$ cat config.mk
export PLATFORM = asap7
export DESIGN_NAME = regfile_mp
export DESIGN_NICKNAME = d
export VERILOG_FILES = /design/src/rtl/regfile_mp_pkg.sv /design/src/rtl/regfile_sb.sv /design/src/rtl/regfile_mp.sv
export SDC_FILE = /design/constraint.sdc
export NUM_CORES = 1
export LEC_CHECK = 0
export CORE_MARGIN = 2
export CORE_UTILIZATION = 60
export CORNER = TC
export CTS_CLUSTER_DIAMETER = 25
export DETAILED_ROUTE_END_ITERATION = 16
export DONT_BUFFER_PORTS = 1
export PLACE_DENSITY = 0.77
export SYNTH_ARGS = -nofsm -noshare
export SYNTH_HDL_FRONTEND = slang
export SYNTH_SLANG_ARGS = --single-unit
$ cat constraint.sdc
# times in ps, capacitances in fF
create_clock -name clk_i -period 610 [get_ports clk_i]
set_input_delay 30.5 -clock clk_i [delete_from_list [all_inputs] [get_ports clk_i]]
set_output_delay 30.5 -clock clk_i [all_outputs]
set_load 5 [all_outputs]
$ cat src/rtl/regfile_mp_pkg.sv
// regfile_mp_pkg: shared types for the multiport register file
package regfile_mp_pkg;
  typedef enum logic {ST_INIT, ST_RUN} state_e;
endpackage

$ cat src/rtl/regfile_sb.sv
// regfile_sb: per-register busy scoreboard with claim, clear and sweep-clear
module regfile_sb #(
  parameter int REG_COUNT = 16,
  localparam int ID_LEN = $clog2(REG_COUNT)
) (
  input  logic                 clk_i,
  input  logic                 sweep_en_i,
  input  logic [ID_LEN-1:0]    sweep_id_i,
  input  logic                 clr_en_i,
  input  logic [ID_LEN-1:0]    clr_id_i,
  input  logic                 claim_en_i,
  input  logic [ID_LEN-1:0]    claim_id_i,
  output logic [REG_COUNT-1:0] busy_nxt_o
);
  logic [REG_COUNT-1:0] busy_q;
  // next busy state; a claim overrides a same-cycle clear of the same index
  always_comb begin
    busy_nxt_o = busy_q;
    for (int i = 0; i < REG_COUNT; i++)
      busy_nxt_o[i] = (claim_en_i && claim_id_i == ID_LEN'(i)) ? 1'b1 :
                      ((clr_en_i && clr_id_i == ID_LEN'(i)) ||
                       (sweep_en_i && sweep_id_i == ID_LEN'(i))) ? 1'b0 : busy_q[i];
  end
  // no reset: the init sweep clears every bit
  always_ff @(posedge clk_i) busy_q <= busy_nxt_o;
endmodule

$ cat src/rtl/regfile_mp.sv
// regfile_mp: 2-read/1-write register file with busy scoreboard and init sweep
module regfile_mp
  import regfile_mp_pkg::*;
#(
  parameter int                  WORD_LEN       = 64,
  parameter int                  REG_COUNT      = 16,
  parameter logic [WORD_LEN-1:0] GP_RESET_VALUE = 64'hAAAAAAAAAAAAAAAA,
  localparam int                 ID_LEN         = $clog2(REG_COUNT)
) (
  input  logic                clk_i,
  input  logic                reset_i,
  output logic                ready_o,
  input  logic [ID_LEN-1:0]   rd_a_id_i,
  output logic [WORD_LEN-1:0] rd_a_value_o,
  output logic                rd_a_busy_o,
  input  logic [ID_LEN-1:0]   rd_b_id_i,
  output logic [WORD_LEN-1:0] rd_b_value_o,
  output logic                rd_b_busy_o,
  input  logic                wr_en_i,
  input  logic [ID_LEN-1:0]   wr_id_i,
  input  logic [WORD_LEN-1:0] wr_value_i,
  input  logic                claim_en_i,
  input  logic [ID_LEN-1:0]   claim_id_i
);
  typedef logic [ID_LEN-1:0] id_t;
  state_e              state;
  id_t                 cnt;
  logic [WORD_LEN-1:0] mem [REG_COUNT];
  logic                init_act, run_act, mem_we;
  id_t                 mem_wa;
  logic [WORD_LEN-1:0] mem_wd;
  logic [REG_COUNT-1:0] busy_nxt;
  assign init_act = !reset_i && state == ST_INIT;
  assign run_act  = !reset_i && state == ST_RUN;
  // single write port shared between the init sweep and normal writes
  always_comb begin
    mem_we = init_act || (run_act && wr_en_i);
    mem_wa = init_act ? cnt : wr_id_i;
    mem_wd = init_act ? GP_RESET_VALUE : wr_value_i;
  end
  // init sweep walks every index once, then enters RUN for good
  always_ff @(posedge clk_i) begin
    if (reset_i) begin
      state   <= ST_INIT;
      cnt     <= '0;
      ready_o <= 1'b0;
    end else if (state == ST_INIT) begin
      cnt <= cnt + id_t'(1);
      if (cnt == id_t'(REG_COUNT - 1)) begin
        state   <= ST_RUN;
        ready_o <= 1'b1;
      end
    end
  end
  // storage without reset so it maps onto distributed RAM
  always_ff @(posedge clk_i) if (mem_we) mem[mem_wa] <= mem_wd;
  regfile_sb #(.REG_COUNT(REG_COUNT)) u_sb (
    .clk_i      (clk_i),
    .sweep_en_i (init_act),
    .sweep_id_i (cnt),
    .clr_en_i   (run_act && wr_en_i),
    .clr_id_i   (wr_id_i),
    .claim_en_i (run_act && claim_en_i),
    .claim_id_i (claim_id_i),
    .busy_nxt_o (busy_nxt)
  );
  // registered reads with same-cycle write/claim bypass, zero until running
  always_ff @(posedge clk_i) begin
    if (!run_act) begin
      rd_a_value_o <= '0;
      rd_a_busy_o  <= 1'b0;
      rd_b_value_o <= '0;
      rd_b_busy_o  <= 1'b0;
    end else begin
      rd_a_value_o <= (wr_en_i && wr_id_i == rd_a_id_i) ? wr_value_i : mem[rd_a_id_i];
      rd_a_busy_o  <= busy_nxt[rd_a_id_i];
      rd_b_value_o <= (wr_en_i && wr_id_i == rd_b_id_i) ? wr_value_i : mem[rd_b_id_i];
      rd_b_busy_o  <= busy_nxt[rd_b_id_i];
    end
  end
endmodule

Yosys cells after proc, flatten, opt, wreduce, memory -nomap -nowiden

Memories as Yosys holds them, arrays and structs flattened. A register that Yosys moved wholly into a read port is not among the register bits.
Cells that the tools add are included.

Flip-flop bits (word level): 24
RAM bits: 1,024
Input port bits: 84
Output and inout port bits: 131
Memories kept: 1

Add/sub/neg operators: 1
Magnitude comparators: 2
Equal/unequal tests: 45
Mux-type cells: 42
Bitwise logic cells: 1
Reduce and logical (&&, ||, !) cells: 76

Memory list:

| memory | words | width | rd ports | clocked after Yosys merged registers in | wr ports | line             | text |
|---|---|---|---|---|---|---|---|
| mem    | 16    | 64    | 2        | 2                                       | 1        | regfile_mp.sv:28 | `logic [WORD_LEN-1:0] mem [REG_COUNT];` |

Operators with widths:

| operator                                                                     | number |
|---|---|
| 4-bit equality test, second input constant                                   | 24 |
| 64-bit 2-to-1 mux                                                            | 1 |
| 1-bit logical AND                                                            | 52 |
| 4-bit by 3-bit equality test with 1-bit output, second input constant        | 12 |
| 1-bit 2-to-1 mux                                                             | 38 |
| 4-bit by 2-bit equality test with 1-bit output, second input constant        | 6 |
| 1-bit logical OR                                                             | 17 |
| 4-bit by 1-bit equality test with 1-bit output, second input constant        | 3 |
| 4-bit logical NOT                                                            | 3 |
| 4-bit by 5-bit less-than comparator with 1-bit output, second input constant | 2 |
| 1-bit binary-select mux with 4-bit select                                    | 2 |
| 4-bit by 1-bit adder with 4-bit output, second input constant                | 1 |
| 4-bit 2-to-1 mux                                                             | 1 |
| 1-bit logical NOT                                                            | 3 |
| 2-bit AND reduction                                                          | 1 |
| 1-bit inverter                                                               | 1 |

Longest topological paths before layout

Gate-level depths: netlist (run 1).

Depth after elaboration: 9
Depth in mapped cells: 10
Mapped depth without buffers: 7

Modules after synthesis

From an unflattened synthesis (run 1), not the netlist that was laid out.

Cell total of the unflattened synthesis: 7,719
Area, all modules: 946.227 um^2

Modules (own cells, without submodules):

| module     | times used | cells each | area each (um^2) | seq. area each (um^2) |
|---|---|---|---|---|
| regfile_mp | 1          | 7,610      | 932.537          | 338.256 |
| regfile_sb | 1          | 109        | 13.691           | 4.666 |

Least setup slack after synthesis (run 1)

OpenSTA, ideal clock, no wires.

Path type: reg-to-reg
Start: register state
End: register rd_b_value_o[43], read port of mem
Library setup time: 20.1 ps
Data arrival time: 323.6 ps
Setup slack: 266.3 ps
Stages on the path, launching flop included: 10
Path buffers: 3
Cells stage by stage: DFFHQNx1 BUFx3 NAND2x1 OA21x2 XNOR2x2 OR5x1 BUFx3 BUFx3 NAND2x1 OA211x2

Longest elaborated chain between the ends: 2

RTL lines:

| element                            | line             | text |
|---|---|---|
| from (decl)                        | regfile_mp.sv:26 | `state_e state;` |
| from (signal assigned)             | regfile_mp.sv:44 | `state <= ST_INIT;` |
| from (signal assigned)             | regfile_mp.sv:50 | `state <= ST_RUN;` |
| 1-bit logical AND                  | regfile_mp.sv:34 | `assign run_act = !reset_i && state == ST_RUN;` |
| 1-bit logical NOT (no source line) | --               |  |
| to (decl)                          | regfile_mp.sv:17 | `output logic [WORD_LEN-1:0] rd_b_value_o,` |

No other way between the ends.
A chain may end at the register's enable or synchronous reset.

==> impl_results.md, run 1 <==
* Status: complete, but fails checks
* Flops & latches, synth at 1176
* Fillcell total at 8235
* Power after layout at 5.88 mW
* Num ports at 215
* Routed Antenna Nets at 0
* Avg Synthesized Cell Area at 0.118 µm²
* Worst IR Drop VDD at 2.46 mV
* CP Launch Type: input port
* Clk buf depth at 3
* Clock sink total at 1176
* Post-synthesis cell area at 954 µm²
* Hold Slack at 10.1 ps
* GR Overflow Total at 0
* Slew of the pin with the lowest slew margin at 371 ps
* Vias in the first global route at 63714
* Critical path class: input port to register
* CTS tree: done
* Num CTS Buffers at 67
* Dpl cells at 7799
* Main area contributors after synthesis: DFFHQNx1 (36%), OA211x2 (14%), NAND2x1 (11%)
* First-pass GRT wire length at 38000 µm
* Syn Inst Count at 8079
* Pwr dens at 5990 nW/µm²
* F_max at 2000 MHz
* PortBufs at 0
* Die Height at 43.9 µm
* Area Overhead vs Synth at 2.88%
* Clock Root Buffer: BUFx8
* Fin crit period at 499 ps
* CP arrival at 597 ps
* Full die area at 1920 µm²
* Post-synth top area share at 0.360
* Period utilization at 0.818
* Final hold vios at 0
* Final wirelength at 26600 µm
* Share of cells above drive strength 1 at 0.360
* Worst setup EP type: register
* DP HPWL at 14000 µm
* Critical Path Fanout Max at 117
* Max Cap Viol at 0
* Drc violations at 0
* Skew-Pair Late Insertion Delay at 109 ps
* Row count at 147
* Skew final at 11.5 ps
* # setup viols final at 0
* CTS resizes at 0
* Sequential fraction of the synthesis area at 0.360
* Post-Route Setup TNS at 0 ps
* Initial core utilization at 0.604
* Static leakage at 928 nW
* Fin nets at 7976
* Core region area at 1580 µm²
* Worst rel slew slack at -0.159
* Wire length per cell at 3.21 µm
* Initial DRC Count at 2375
* Finished Core Util at 0.621
* Async SR Flop Fraction at 0
* Failing checks: slew limit
* Via count at 75298
* Non-Filler Instances at 8310
* Synth Net Count at 8163
* Unrepaired setup endpoints after global routing: no
* Worst hold path class: input port to register
* Slew Limit Fails at 88
* Top_reg_cell synth: DFFHQNx1
* Placer congestion estimate at 0.576
* Required time at the worst-slack endpoint at 707 ps
* Post-synth top area cell: DFFHQNx1
* Yosys warns at 1
* Vias per Instance at 9.06
* Die X-Extent at 43.9 µm
* Setup slack, reg-to-reg at 113 ps
* Pin count of the biggest net entering global routing at 265
* Number of H-tree levels at 3
* # diodes at 0
* Synth unique cells at 39
* Clk pin slew, worst setup/hold paths at 17 ps
* Total track usage at 0.159
* First-pass DRT Iterations at 5
-- cell usage after synthesis, types with 9 or more instances --
master,instances
OA21x2,516
AOI22x1,13
AO221x1,9
OA211x2,1159
AND3x1,56
OAI21x1,39
INVx1,680
OR2x2,181
BUFx3,59
NAND2x1,1198
NOR2x1,509
BUFx2,727
DFFHQNx1,1176
OR3x1,427
AO32x1,23
AND2x2,308
AO21x1,948
-- worst max-delay path, cell delays in order --
cell     delay, ps
BUFx24          25
BUFx24          57
BUFx6f          85
OA211x2         76
OR3x1           31
OA211x2         38
NOR2x1          14
NAND2x1          9
OA211x2         36
BUFx2           21
-- state kept, by name (all words and copies together) (netlist names) --
signal        count
mem            1024
rd_a_value_o     64
rd_b_value_o     64
u_sb.busy_q      16
cnt               4
rd_a_busy_o       1
rd_b_busy_o       1
ready_o           1
state             1
-- cell type report --
type / instances / area, µm² / area share
well taps: 368 / 10.7 / 0.0109
multi-input cells: 5434 / 523 / 0.533
repair buffers: 531 / 46.6 / 0.0475
clock inverters: 14 / 1.49 / 0.00152
inverters: 682 / 30.1 / 0.0307
flip-flops and latches: 1176 / 343 / 0.349
clock buffers: 105 / 26.5 / 0.0270
-- timing repair --
action | CTS | global route
endpoints found under the hold margin | 1176 | 0
hold buffers | 390 | 0
setup buffers | 0 | 0
-- report_power, final --
group	total [mW]	switching, mW	internal [mW]
sequential	2.88	0.186	2.70
combinational	1.25	0.561	0.683
clock	1.75	0.837	0.913
total	5.88	1.58	4.29
-- kinds of logic (layout without fill, tap and decap cells) --
family                 count (synthesis)  in the layout  share of synthesized area
AO/OA/AOI/OAI                       2727           2727                      0.298
buffers and inverters               1469           1332                     0.0925
XOR/XNOR                              11             11                    0.00188
flip-flops                          1176           1176                      0.360
AND/OR/NAND/NOR                     2696           2696                      0.248
-- cell usage in the layout (no fill, tap or decap), types with 5 or more instances in the layout --
master    netlist  final
AND2x2        308    308
AND3x1         56     56
AND4x1          7      7
AO21x1        948    946
AO221x1         9      9
AO32x1         23     11
AO32x2          0     12
AOI21x1         6      6
AOI22x1        13     13
BUFx10          0     22
BUFx16f         0     62
BUFx2         727    403
BUFx24          0      7
BUFx3          59     75
BUFx4f          0     10
BUFx6f          1     48
BUFx8           0      9
DFFHQNx1     1176   1175
INVx1         680    675
INVx3           1      9
NAND2x1      1198   1198
NOR2x1        509    509
OA211x2      1159   1159
OA21x2        516    516
OA22x2          5      5
OAI21x1        39     39
OR2x2         181    181
OR3x1         427    427
XNOR2x2         7      7
-- through the flow --
stage	setup slack, ps	cell area, µm²
after floorplan	266	954
after global placement	145	924
after detailed placement	138	924
after CTS	119	980
after global routing	97.4	981
final	111	981
-- routing by layer --
layer,wire length (µm),part of all wire,track usage,vias up
M1,-,-,-,26943
M2,8260,0.31,0.364,40579
M3,13200,0.49,0.338,7002
M4,4360,0.16,0.0370,745
M5,838,0.031,0.0310,24
M6,12,0.00045,0,5
M7,6,0.00023,0.000144,-
-- final timing paths --
| kind | start | endpoint | depth (start not counted) |
|---|---|---|---|
| worst max-delay path | rd_b_id_i[0] | rd_b_value_o[3]$_SDFF_PN0_ | 10 |
| worst min-delay path | wr_value_i[34] | rd_b_value_o[34]$_SDFF_PN0_ | 5 |
| worst max register to register | state$_SDFF_PP0_ | rd_b_value_o[49]$_SDFF_PN0_ | 9 |
| worst min register to register | mem[9][18]$_DFFE_PP_ | mem[9][18]$_DFFE_PP_ | 1 |
Note: power is estimated with default switching activity, not from simulation.
==> run 2, diff against run 1 <==
--- a/config.mk
+++ b/config.mk
@@ -6,12 +6,12 @@
 export NUM_CORES = 1
 export LEC_CHECK = 0
 export CORE_MARGIN = 2
-export CORE_UTILIZATION = 60
+export CORE_UTILIZATION = 58
 export CORNER = TC
 export CTS_CLUSTER_DIAMETER = 25
 export DETAILED_ROUTE_END_ITERATION = 16
 export DONT_BUFFER_PORTS = 1
-export PLACE_DENSITY = 0.77
+export PLACE_DENSITY = 0.78
 export SYNTH_ARGS = -nofsm -noshare
 export SYNTH_HDL_FRONTEND = slang
 export SYNTH_SLANG_ARGS = --single-unit
==> constraint.sdc (replaced) <==
# times in ps, capacitances in fF
create_clock -name clk_i -period 400 [get_ports clk_i]
set_input_delay 20 -clock clk_i [delete_from_list [all_inputs] [get_ports clk_i]]
set_output_delay 20 -clock clk_i [all_outputs]
set_load 5 [all_outputs]
==> run 2 against run 1 <==
  * The run ends with slew limit, setup timing unresolved
  * Flip-flop and latch count stayed put
  * Core utilization fell by 0.53 points
  * Final area increased by 2.1%
  * Die area is 3.1% higher
  * Global-route usage shrank 0.28 points
  * Power up 54%
  * Via count rose by 2.2%
  * Critical endpoint is now rd_b_value_o[61]$_SDFF_PN0_
  * Largest cell class unchanged
  * Largest power group unchanged
==> impl_results.md, run 2 (synthesis results as in run 1) <==
* Status: complete, but fails checks
* Failing checks: slew limit, setup timing
* Drc violations at 0 (unchanged)
* Fin nets at 8144 (+2.1%)
* Number of H-tree levels at 3 (unchanged)
* Via count at 76959 (+2.2%)
* Period utilization at 1.03
* Wl on M2 at 8140 µm (-1.5%)
* Num CTS Buffers at 66 (-1.5%)
* Total track usage at 0.156 (-0.00282)
* Die Height at 44.6 µm (+1.6%)
* Worst setup EP type: register
* Multi-input gate area at 523 µm² (about the same)
* Row count at 149 (+1.4%)
* Initial DRC Count at 2038 (-14%)
* Max FFs per register at 1024 (unchanged)
* Required time at the worst-slack endpoint at 500 ps (-208 ps)
* Placer congestion estimate at 0.589 (+2.2%)
* Slew of the pin with the lowest slew margin at 408 ps (+36.7 ps)
* Wire length per cell at 3.21 µm (+0.31%)
* Fin crit period at 410 ps
* Max Cap Viol at 0 (unchanged)
* Worst hold path class: input port to register
* Non-Filler Instances at 8485 (+2.1%)
* Biggest register: mem
* CTS tree: done
* First-pass DRT Iterations at 4 (-1)
* Clk pin slew, worst setup/hold paths at 17 ps (about the same)
* Final wirelength at 27300 µm (+2.4%)
* Area Overhead vs Synth at 5.08%
* # setup viols final at 3 (+3)
* WL M4 at 4810 µm (+10%)
* Static leakage at 955 nW (+2.9%)
* Unrepaired setup endpoints after global routing: yes
* F_max at 2440 MHz
* Clk buf depth at 3 (unchanged)
* Slew Limit Fails at 148 (+68%)
* DP HPWL at 14800 µm (+5.8%)
* Worst IR Drop VDD at 3.86 mV (+57%)
* Skew-Pair Late Insertion Delay at 111 ps (+2 ps)
* Critical path class: input port to register
* Commonest non-fill, non-tap cell in the layout: NAND2x1
* First-pass GRT wire length at 38900 µm (+2.2%)
* # diodes at 0 (unchanged)
* Pin count of the biggest net entering global routing at 265 (unchanged)
* Setup WS post-layout at -10.2 ps (-121 ps)
* Commonest cells after routing, fill and taps aside: NAND2x1 (1190), DFFHQNx1 (1175), OA211x2 (1159)
* PortBufs at 0 (unchanged)
* Die X-Extent at 44.6 µm (+1.6%)
* Leading registers by flop count: mem x1024, rd_a_value_o x64, rd_b_value_o x64
* GR Overflow Total at 0 (unchanged)
* Critical Path Fanout Max at 136 (+16%)
* Worst rel slew slack at -0.274 (-0.115)
* Vias in the first global route at 64690 (+1.5%)
* Routed Antenna Nets at 0 (unchanged)
* CP Launch Type: input port
* Dpl cells at 7907 (+1.4%)
* Routed wl M3 at 13300 µm (+1.0%)
* Fillcell total at 8306 (+0.86%)
* Initial core utilization at 0.586 (-0.0176)
* Vias per Instance at 9.07 (about the same)
* Share of cells above drive strength 1 at 0.374 (+0.0147)
* Core region area at 1630 µm² (+3.0%)
* Finished Core Util at 0.616 (-0.00528)
* Final hold vios at 0 (unchanged)
* Clock sink total at 1176 (unchanged)
* Register area at 343 µm² (unchanged)
* Full die area at 1980 µm² (+3.1%)
* CP arrival at 510 ps (-87 ps)
* Clock Root Buffer: BUFx8
* Num ports at 215 (unchanged)
* Pwr dens at 9060 nW/µm² (+51%)
* Skew final at 13.0 ps (+1.45 ps)
* Top sig layer: M7
==> run 2: cell count changes in the layout (fill, tap and decap cells not counted), moves of 5 or more <==
cell,delta
NAND2x2,+8
BUFx4f,+5
BUFx3,+45
BUFx10,+10
BUFx6f,+51
BUFx2,+56
NAND2x1,-8
BUFx24,+5
==> run 2: stage by stage <==
step	TNS [ps]	total power [mW]	setup WS [ps]	hold slack, ps	cell area (µm²)
detailed placement	0	6.34	6.34	16.9	937
CTS	0	9.00	5.35	1.48	999
global route	-2.34	9.24	-2.34	1.07	1000
finish	-18.6	9.08	-10.2	4.63	1000
floorplan	0	6.20	56.3	34.0	954
global placement	0	6.31	11.4	16.9	937
==> run 2: layout make-up <==
class	count	share of cell area
clock inverters	14	0.00239
multi-input cells	5434	0.522
well taps	373	0.0109
clock buffers	106	0.0266
inverters	682	0.0300
repair buffers	700	0.0657
flip-flops and latches	1176	0.342
==> run 2: what timing repair did <==
item / in CTS / in global routing
endpoints found under the hold margin: 1176 / 1
hold buffers: 448 / 1
gates resized for setup: 0 / 13
endpoints found under the setup margin: 0 / 91
setup buffers: 0 / 4
==> run 2: worst paths after layout <==
path | start | endpoint | slack [ps] | depth (start not counted)
setup / recovery | rd_b_id_i[1] | rd_b_value_o[61]$_SDFF_PN0_ | -10 | 11
hold / removal | rd_a_id_i[2] | rd_a_value_o[50]$_SDFF_PN0_ | 5 | 4
setup reg to reg | state$_SDFF_PP0_ | mem[10][27]$_DFFE_PP_ | -0.5 | 9
hold reg to reg | mem[9][62]$_DFFE_PP_ | mem[9][62]$_DFFE_PP_ | 59 | 1
==> run 2: worst max-delay path, cell delays in order <==
cell and delay, ps:
BUFx24 25, BUFx24 51, INVx5 30, BUFx24 39
OA211x2 73, OR3x1 31, OA211x2 38, NOR2x1 14
NAND2x1 9, OA211x2 35, BUFx2 20
==> run 2: power breakdown <==
part	leakage (nW)	internal [mW]	switching [mW]	total, mW
registers	258	4.11	0.284	4.39
clock network	43.0	1.40	1.29	2.70
logic	654	1.08	0.907	1.99
total	955	6.60	2.48	9.08
==> run 2: layer usage <==
metal,GRT usage,up-vias
M1,-,27280
M2,0.351,41260
M3,0.327,7609
M4,0.0434,792
M5,0.0353,12
M6,0,6
M7,0,-
==> run 3, diff against run 2 <==
--- a/config.mk
+++ b/config.mk
@@ -5,12 +5,15 @@
 export SDC_FILE = /design/constraint.sdc
 export NUM_CORES = 1
 export LEC_CHECK = 0
+export CELL_PAD_IN_SITES_DETAIL_PLACEMENT = 0
+export CELL_PAD_IN_SITES_GLOBAL_PLACEMENT = 1
 export CORE_MARGIN = 2
-export CORE_UTILIZATION = 58
+export CORE_UTILIZATION = 46
 export CORNER = TC
 export CTS_CLUSTER_DIAMETER = 25
 export DETAILED_ROUTE_END_ITERATION = 16
 export DONT_BUFFER_PORTS = 1
+export HOLD_SLACK_MARGIN = 12.0
 export PLACE_DENSITY = 0.78
 export SYNTH_ARGS = -nofsm -noshare
 export SYNTH_HDL_FRONTEND = slang
==> run 3 against run 2 <==
  * Hold slack gained 22 ps
  * Count of clock-buffer cells in the layout grew 4
  * Register-to-register slack lost 18 ps
  * Critical path type unchanged
  * Final area grew 3.4%
  * Largest power group unchanged
  * Combinational power grew 3%
  * Core utilization shrank 11 points
  * Global-route usage shrank 2.2 points
  * The run still ends with slew limit, setup timing unresolved
  * Maximum frequency shrank 4.7%
  * Power grew 8.0%
  * Sequential share of layout area shrank 1.1 points
==> impl_results.md, run 3 (synthesis results as in run 1) <==
* Grt M2 use at 0.313 (-0.0378)
* Clock power share at 0.343 (+0.046)
* PortBufs at 0 (unchanged)
* Via count at 76982 (+0.030%)
* Clock Root Buffer: BUFx16f
* Core region area at 2060 µm² (+27%)
* # diodes at 0 (unchanged)
* Row count at 168 (+13%)
* Fillcell total at 10431 (+26%)
* M3 GRT Util at 0.284 (-0.0432)
* Commonest non-fill, non-tap cell in the layout: NAND2x1
* DP HPWL at 16300 µm (+10%)
* Wire length per cell at 3.40 µm (+5.9%)
* Register area at 343 µm² (unchanged)
* Number of H-tree levels at 3 (unchanged)
* Finished Core Util at 0.502 (-0.114)
* Fin nets at 8282 (+1.7%)
* Net Sw Power at 2.54 mW (+2.5%)
* Worst rel slew slack at -0.311 (-0.0374)
* Routed Antenna Nets at 0 (unchanged)
* Required time at the worst-slack endpoint at 484 ps (-15 ps)
* Worst setup EP type: register
* Fin crit period at 430 ps (+20.2 ps)
* Die Height at 49.5 µm (+11%)
* Clock sink total at 1176 (unchanged)
* Skew final at 12.7 ps (-0.275 ps)
* Worst IR Drop VDD at 4.56 mV (+18%)
* Pwr dens at 9460 nW/µm² (+4.5%)
* F_max at 2320 MHz (-4.7%)
* Commonest cells after routing, fill and taps aside: NAND2x1 (1198), DFFHQNx1 (1175), OA211x2 (1159)
* Num ports at 215 (unchanged)
* CP arrival at 515 ps (+5 ps)
* Routing usage on M4 at 0.0273 (-0.0162)
* Place WS at -119 ps (-126 ps)
* Area Overhead vs Synth at 8.63%
* Failing checks: slew limit, setup timing
* Final hold vios at 0 (unchanged)
* Critical Path Fanout Max at 145 (+6.6%)
* Max FFs per register at 1024 (unchanged)
* Net Sw Frac at 0.259 (-0.0139)
* Max incr delay on CP at 130 ps (+57 ps)
* Int Power at 7.26 mW (+10%)
* Drc violations at 0 (unchanged)
* Combinational power share at 0.209 (-0.010)
* First-pass DRT Iterations at 5 (+1)
* Most frequent cell on the critical path: OA211x2
* Num CTS Buffers at 69 (+4.5%)
* Full die area at 2450 µm² (+24%)
* Placer congestion estimate at 0.576 (-2.1%)
* Biggest register: mem
* First-pass GRT wire length at 40300 µm (+3.7%)
* Slew Limit Fails at 134 (-9.5%)
* Worst hold path class: input port to register
* Period utilization at 1.08 (+0.0504)
* Clk pin slew, worst setup/hold paths at 17 ps (about the same)
* Vias per Instance at 8.87 (-2.2%)
* Most used routing layer: M2
* Setup WS post-layout at -30.4 ps (-20.2 ps)
* Initial DRC Count at 1963 (-3.7%)
* Clk buf depth at 3 (unchanged)
* Power after layout at 9.81 mW (+8.0%)
* Seq pwr share at 0.449 (-0.035)
* Total track usage at 0.134 (-0.0221)
* Skew-Pair Late Insertion Delay at 99 ps (-12 ps)
* Leading registers by flop count: mem x1024, rd_a_value_o x64, rd_b_value_o x64
* Final wirelength at 29500 µm (+8.3%)
* # setup viols final at 66 (+63)
* CP cell instances: BUFx24, OA211x2, OR3x1, OA211x2, OR3x1, OA211x2, BUFx2
* Pin count of the biggest net entering global routing at 265 (unchanged)
* Status: complete, but fails checks
* Unrepaired setup endpoints after global routing: yes
* CP Launch Type: input port
* Die X-Extent at 49.5 µm (+11%)
* Slew of the pin with the lowest slew margin at 420 ps (+12.0 ps)
* Initial core utilization at 0.462 (-0.124)
* Worst path slowest cell: OA211x2
* Critical path class: input port to register
* Max Cap Viol at 0 (unchanged)
* Static leakage at 1020 nW (+6.7%)
* Multi-input gate area at 524 µm² (+0.12%)
* CTS tree: done
* Share of cells above drive strength 1 at 0.385 (+0.0104)
* GR Overflow Total at 0 (unchanged)
* Vias in the first global route at 63459 (-1.9%)
## run 3: changes by cell type in the layout (fill, tap and decap cells not counted), moves of 8 or more
cell     before   now
BUFx24       12    86
BUFx2       459   503
BUFx3       120   156
BUFx16f      59    31
BUFx6f       99   123
AND2x2      308   293
AND2x4        0    15
BUFx10       32    22
BUFx8         9     1
NAND2x1    1190  1198
NAND2x2       8     0
## run 3: final cells by class
type / count / share of cell area
Multi-Input combinational cell: 5434 / 0.506
Sequential cell: 1176 / 0.331
Timing Repair Buffer: 835 / 0.0850
Clock buffer: 110 / 0.0349
Inverter: 682 / 0.0291
Tap cell: 421 / 0.0118
Clock inverter: 17 / 0.00252
## run 3: path summary, 6_finish.rpt
| kind | endpoint | depth (start not counted) | slack, ps | startpoint |
|---|---|---|---|---|
| worst min register to register | mem[9][56]$_DFFE_PP_ | 1 | 58 | mem[9][56]$_DFFE_PP_ |
| worst max-delay path | rd_a_value_o[27]$_SDFF_PN0_ | 7 | -30 | rd_a_id_i[1] |
| worst max register to register | rd_a_value_o[27]$_SDFF_PN0_ | 9 | -18 | state$_SDFF_PP0_ |
| worst min-delay path | rd_b_value_o[38]$_SDFF_PN0_ | 5 | 26 | rd_b_id_i[2] |
## run 3: through the flow
| step | hold slack, ps | instances | TNS, ps | instance area [µm²] |
|---|---|---|---|---|
| floorplan | 34.0 | 8079 | 0 | 954 |
| global placement | 17.6 | 8014 | -5381 | 948 |
| detailed placement | 17.6 | 8014 | -5452 | 948 |
| CTS | 12.3 | 8630 | 0 | 1020 |
| global route | 15.1 | 8675 | -81.4 | 1040 |
| finish | 26.4 | 8675 | -528 | 1040 |
## run 3: layer usage
metal  wire length, µm  vias to the layer above
M1                   -                    27559
M2               10300                    42667
M3               14500                     6211
M4                3910                      524
M5                 724                       14
M6                   9                        7
M7                   6                        -
## run 3: critical path, delay by kind of cell
family / cells / cell delay [ps]
and+or+nand+nor: 2 / 69
AOI/OAI and AO/OA: 3 / 206
buffers and inverters: 2 / 71
## run 3: power groups by stage
stage               clock [mW]  sequential (mW)  combinational (mW)
floorplan                    0             4.49                1.70
global placement             0             4.52                1.85
detailed placement           0             4.52                1.86
CTS                       3.36             4.41                1.97
global route              3.46             4.41                2.12
finish                    3.36             4.40                2.04
## run 3: timing repair
| item | in CTS | in global routing |
|---|---|---|
| hold buffers | 488 | 0 |
| setup buffers | 0 | 17 |
| cloned | 1 | 25 |
| endpoints found under the hold margin | 1176 | 0 |
| pin swaps | 0 | 21 |
| setup endpoints to repair | 5 | 203 |
| resized for setup | 0 | 50 |
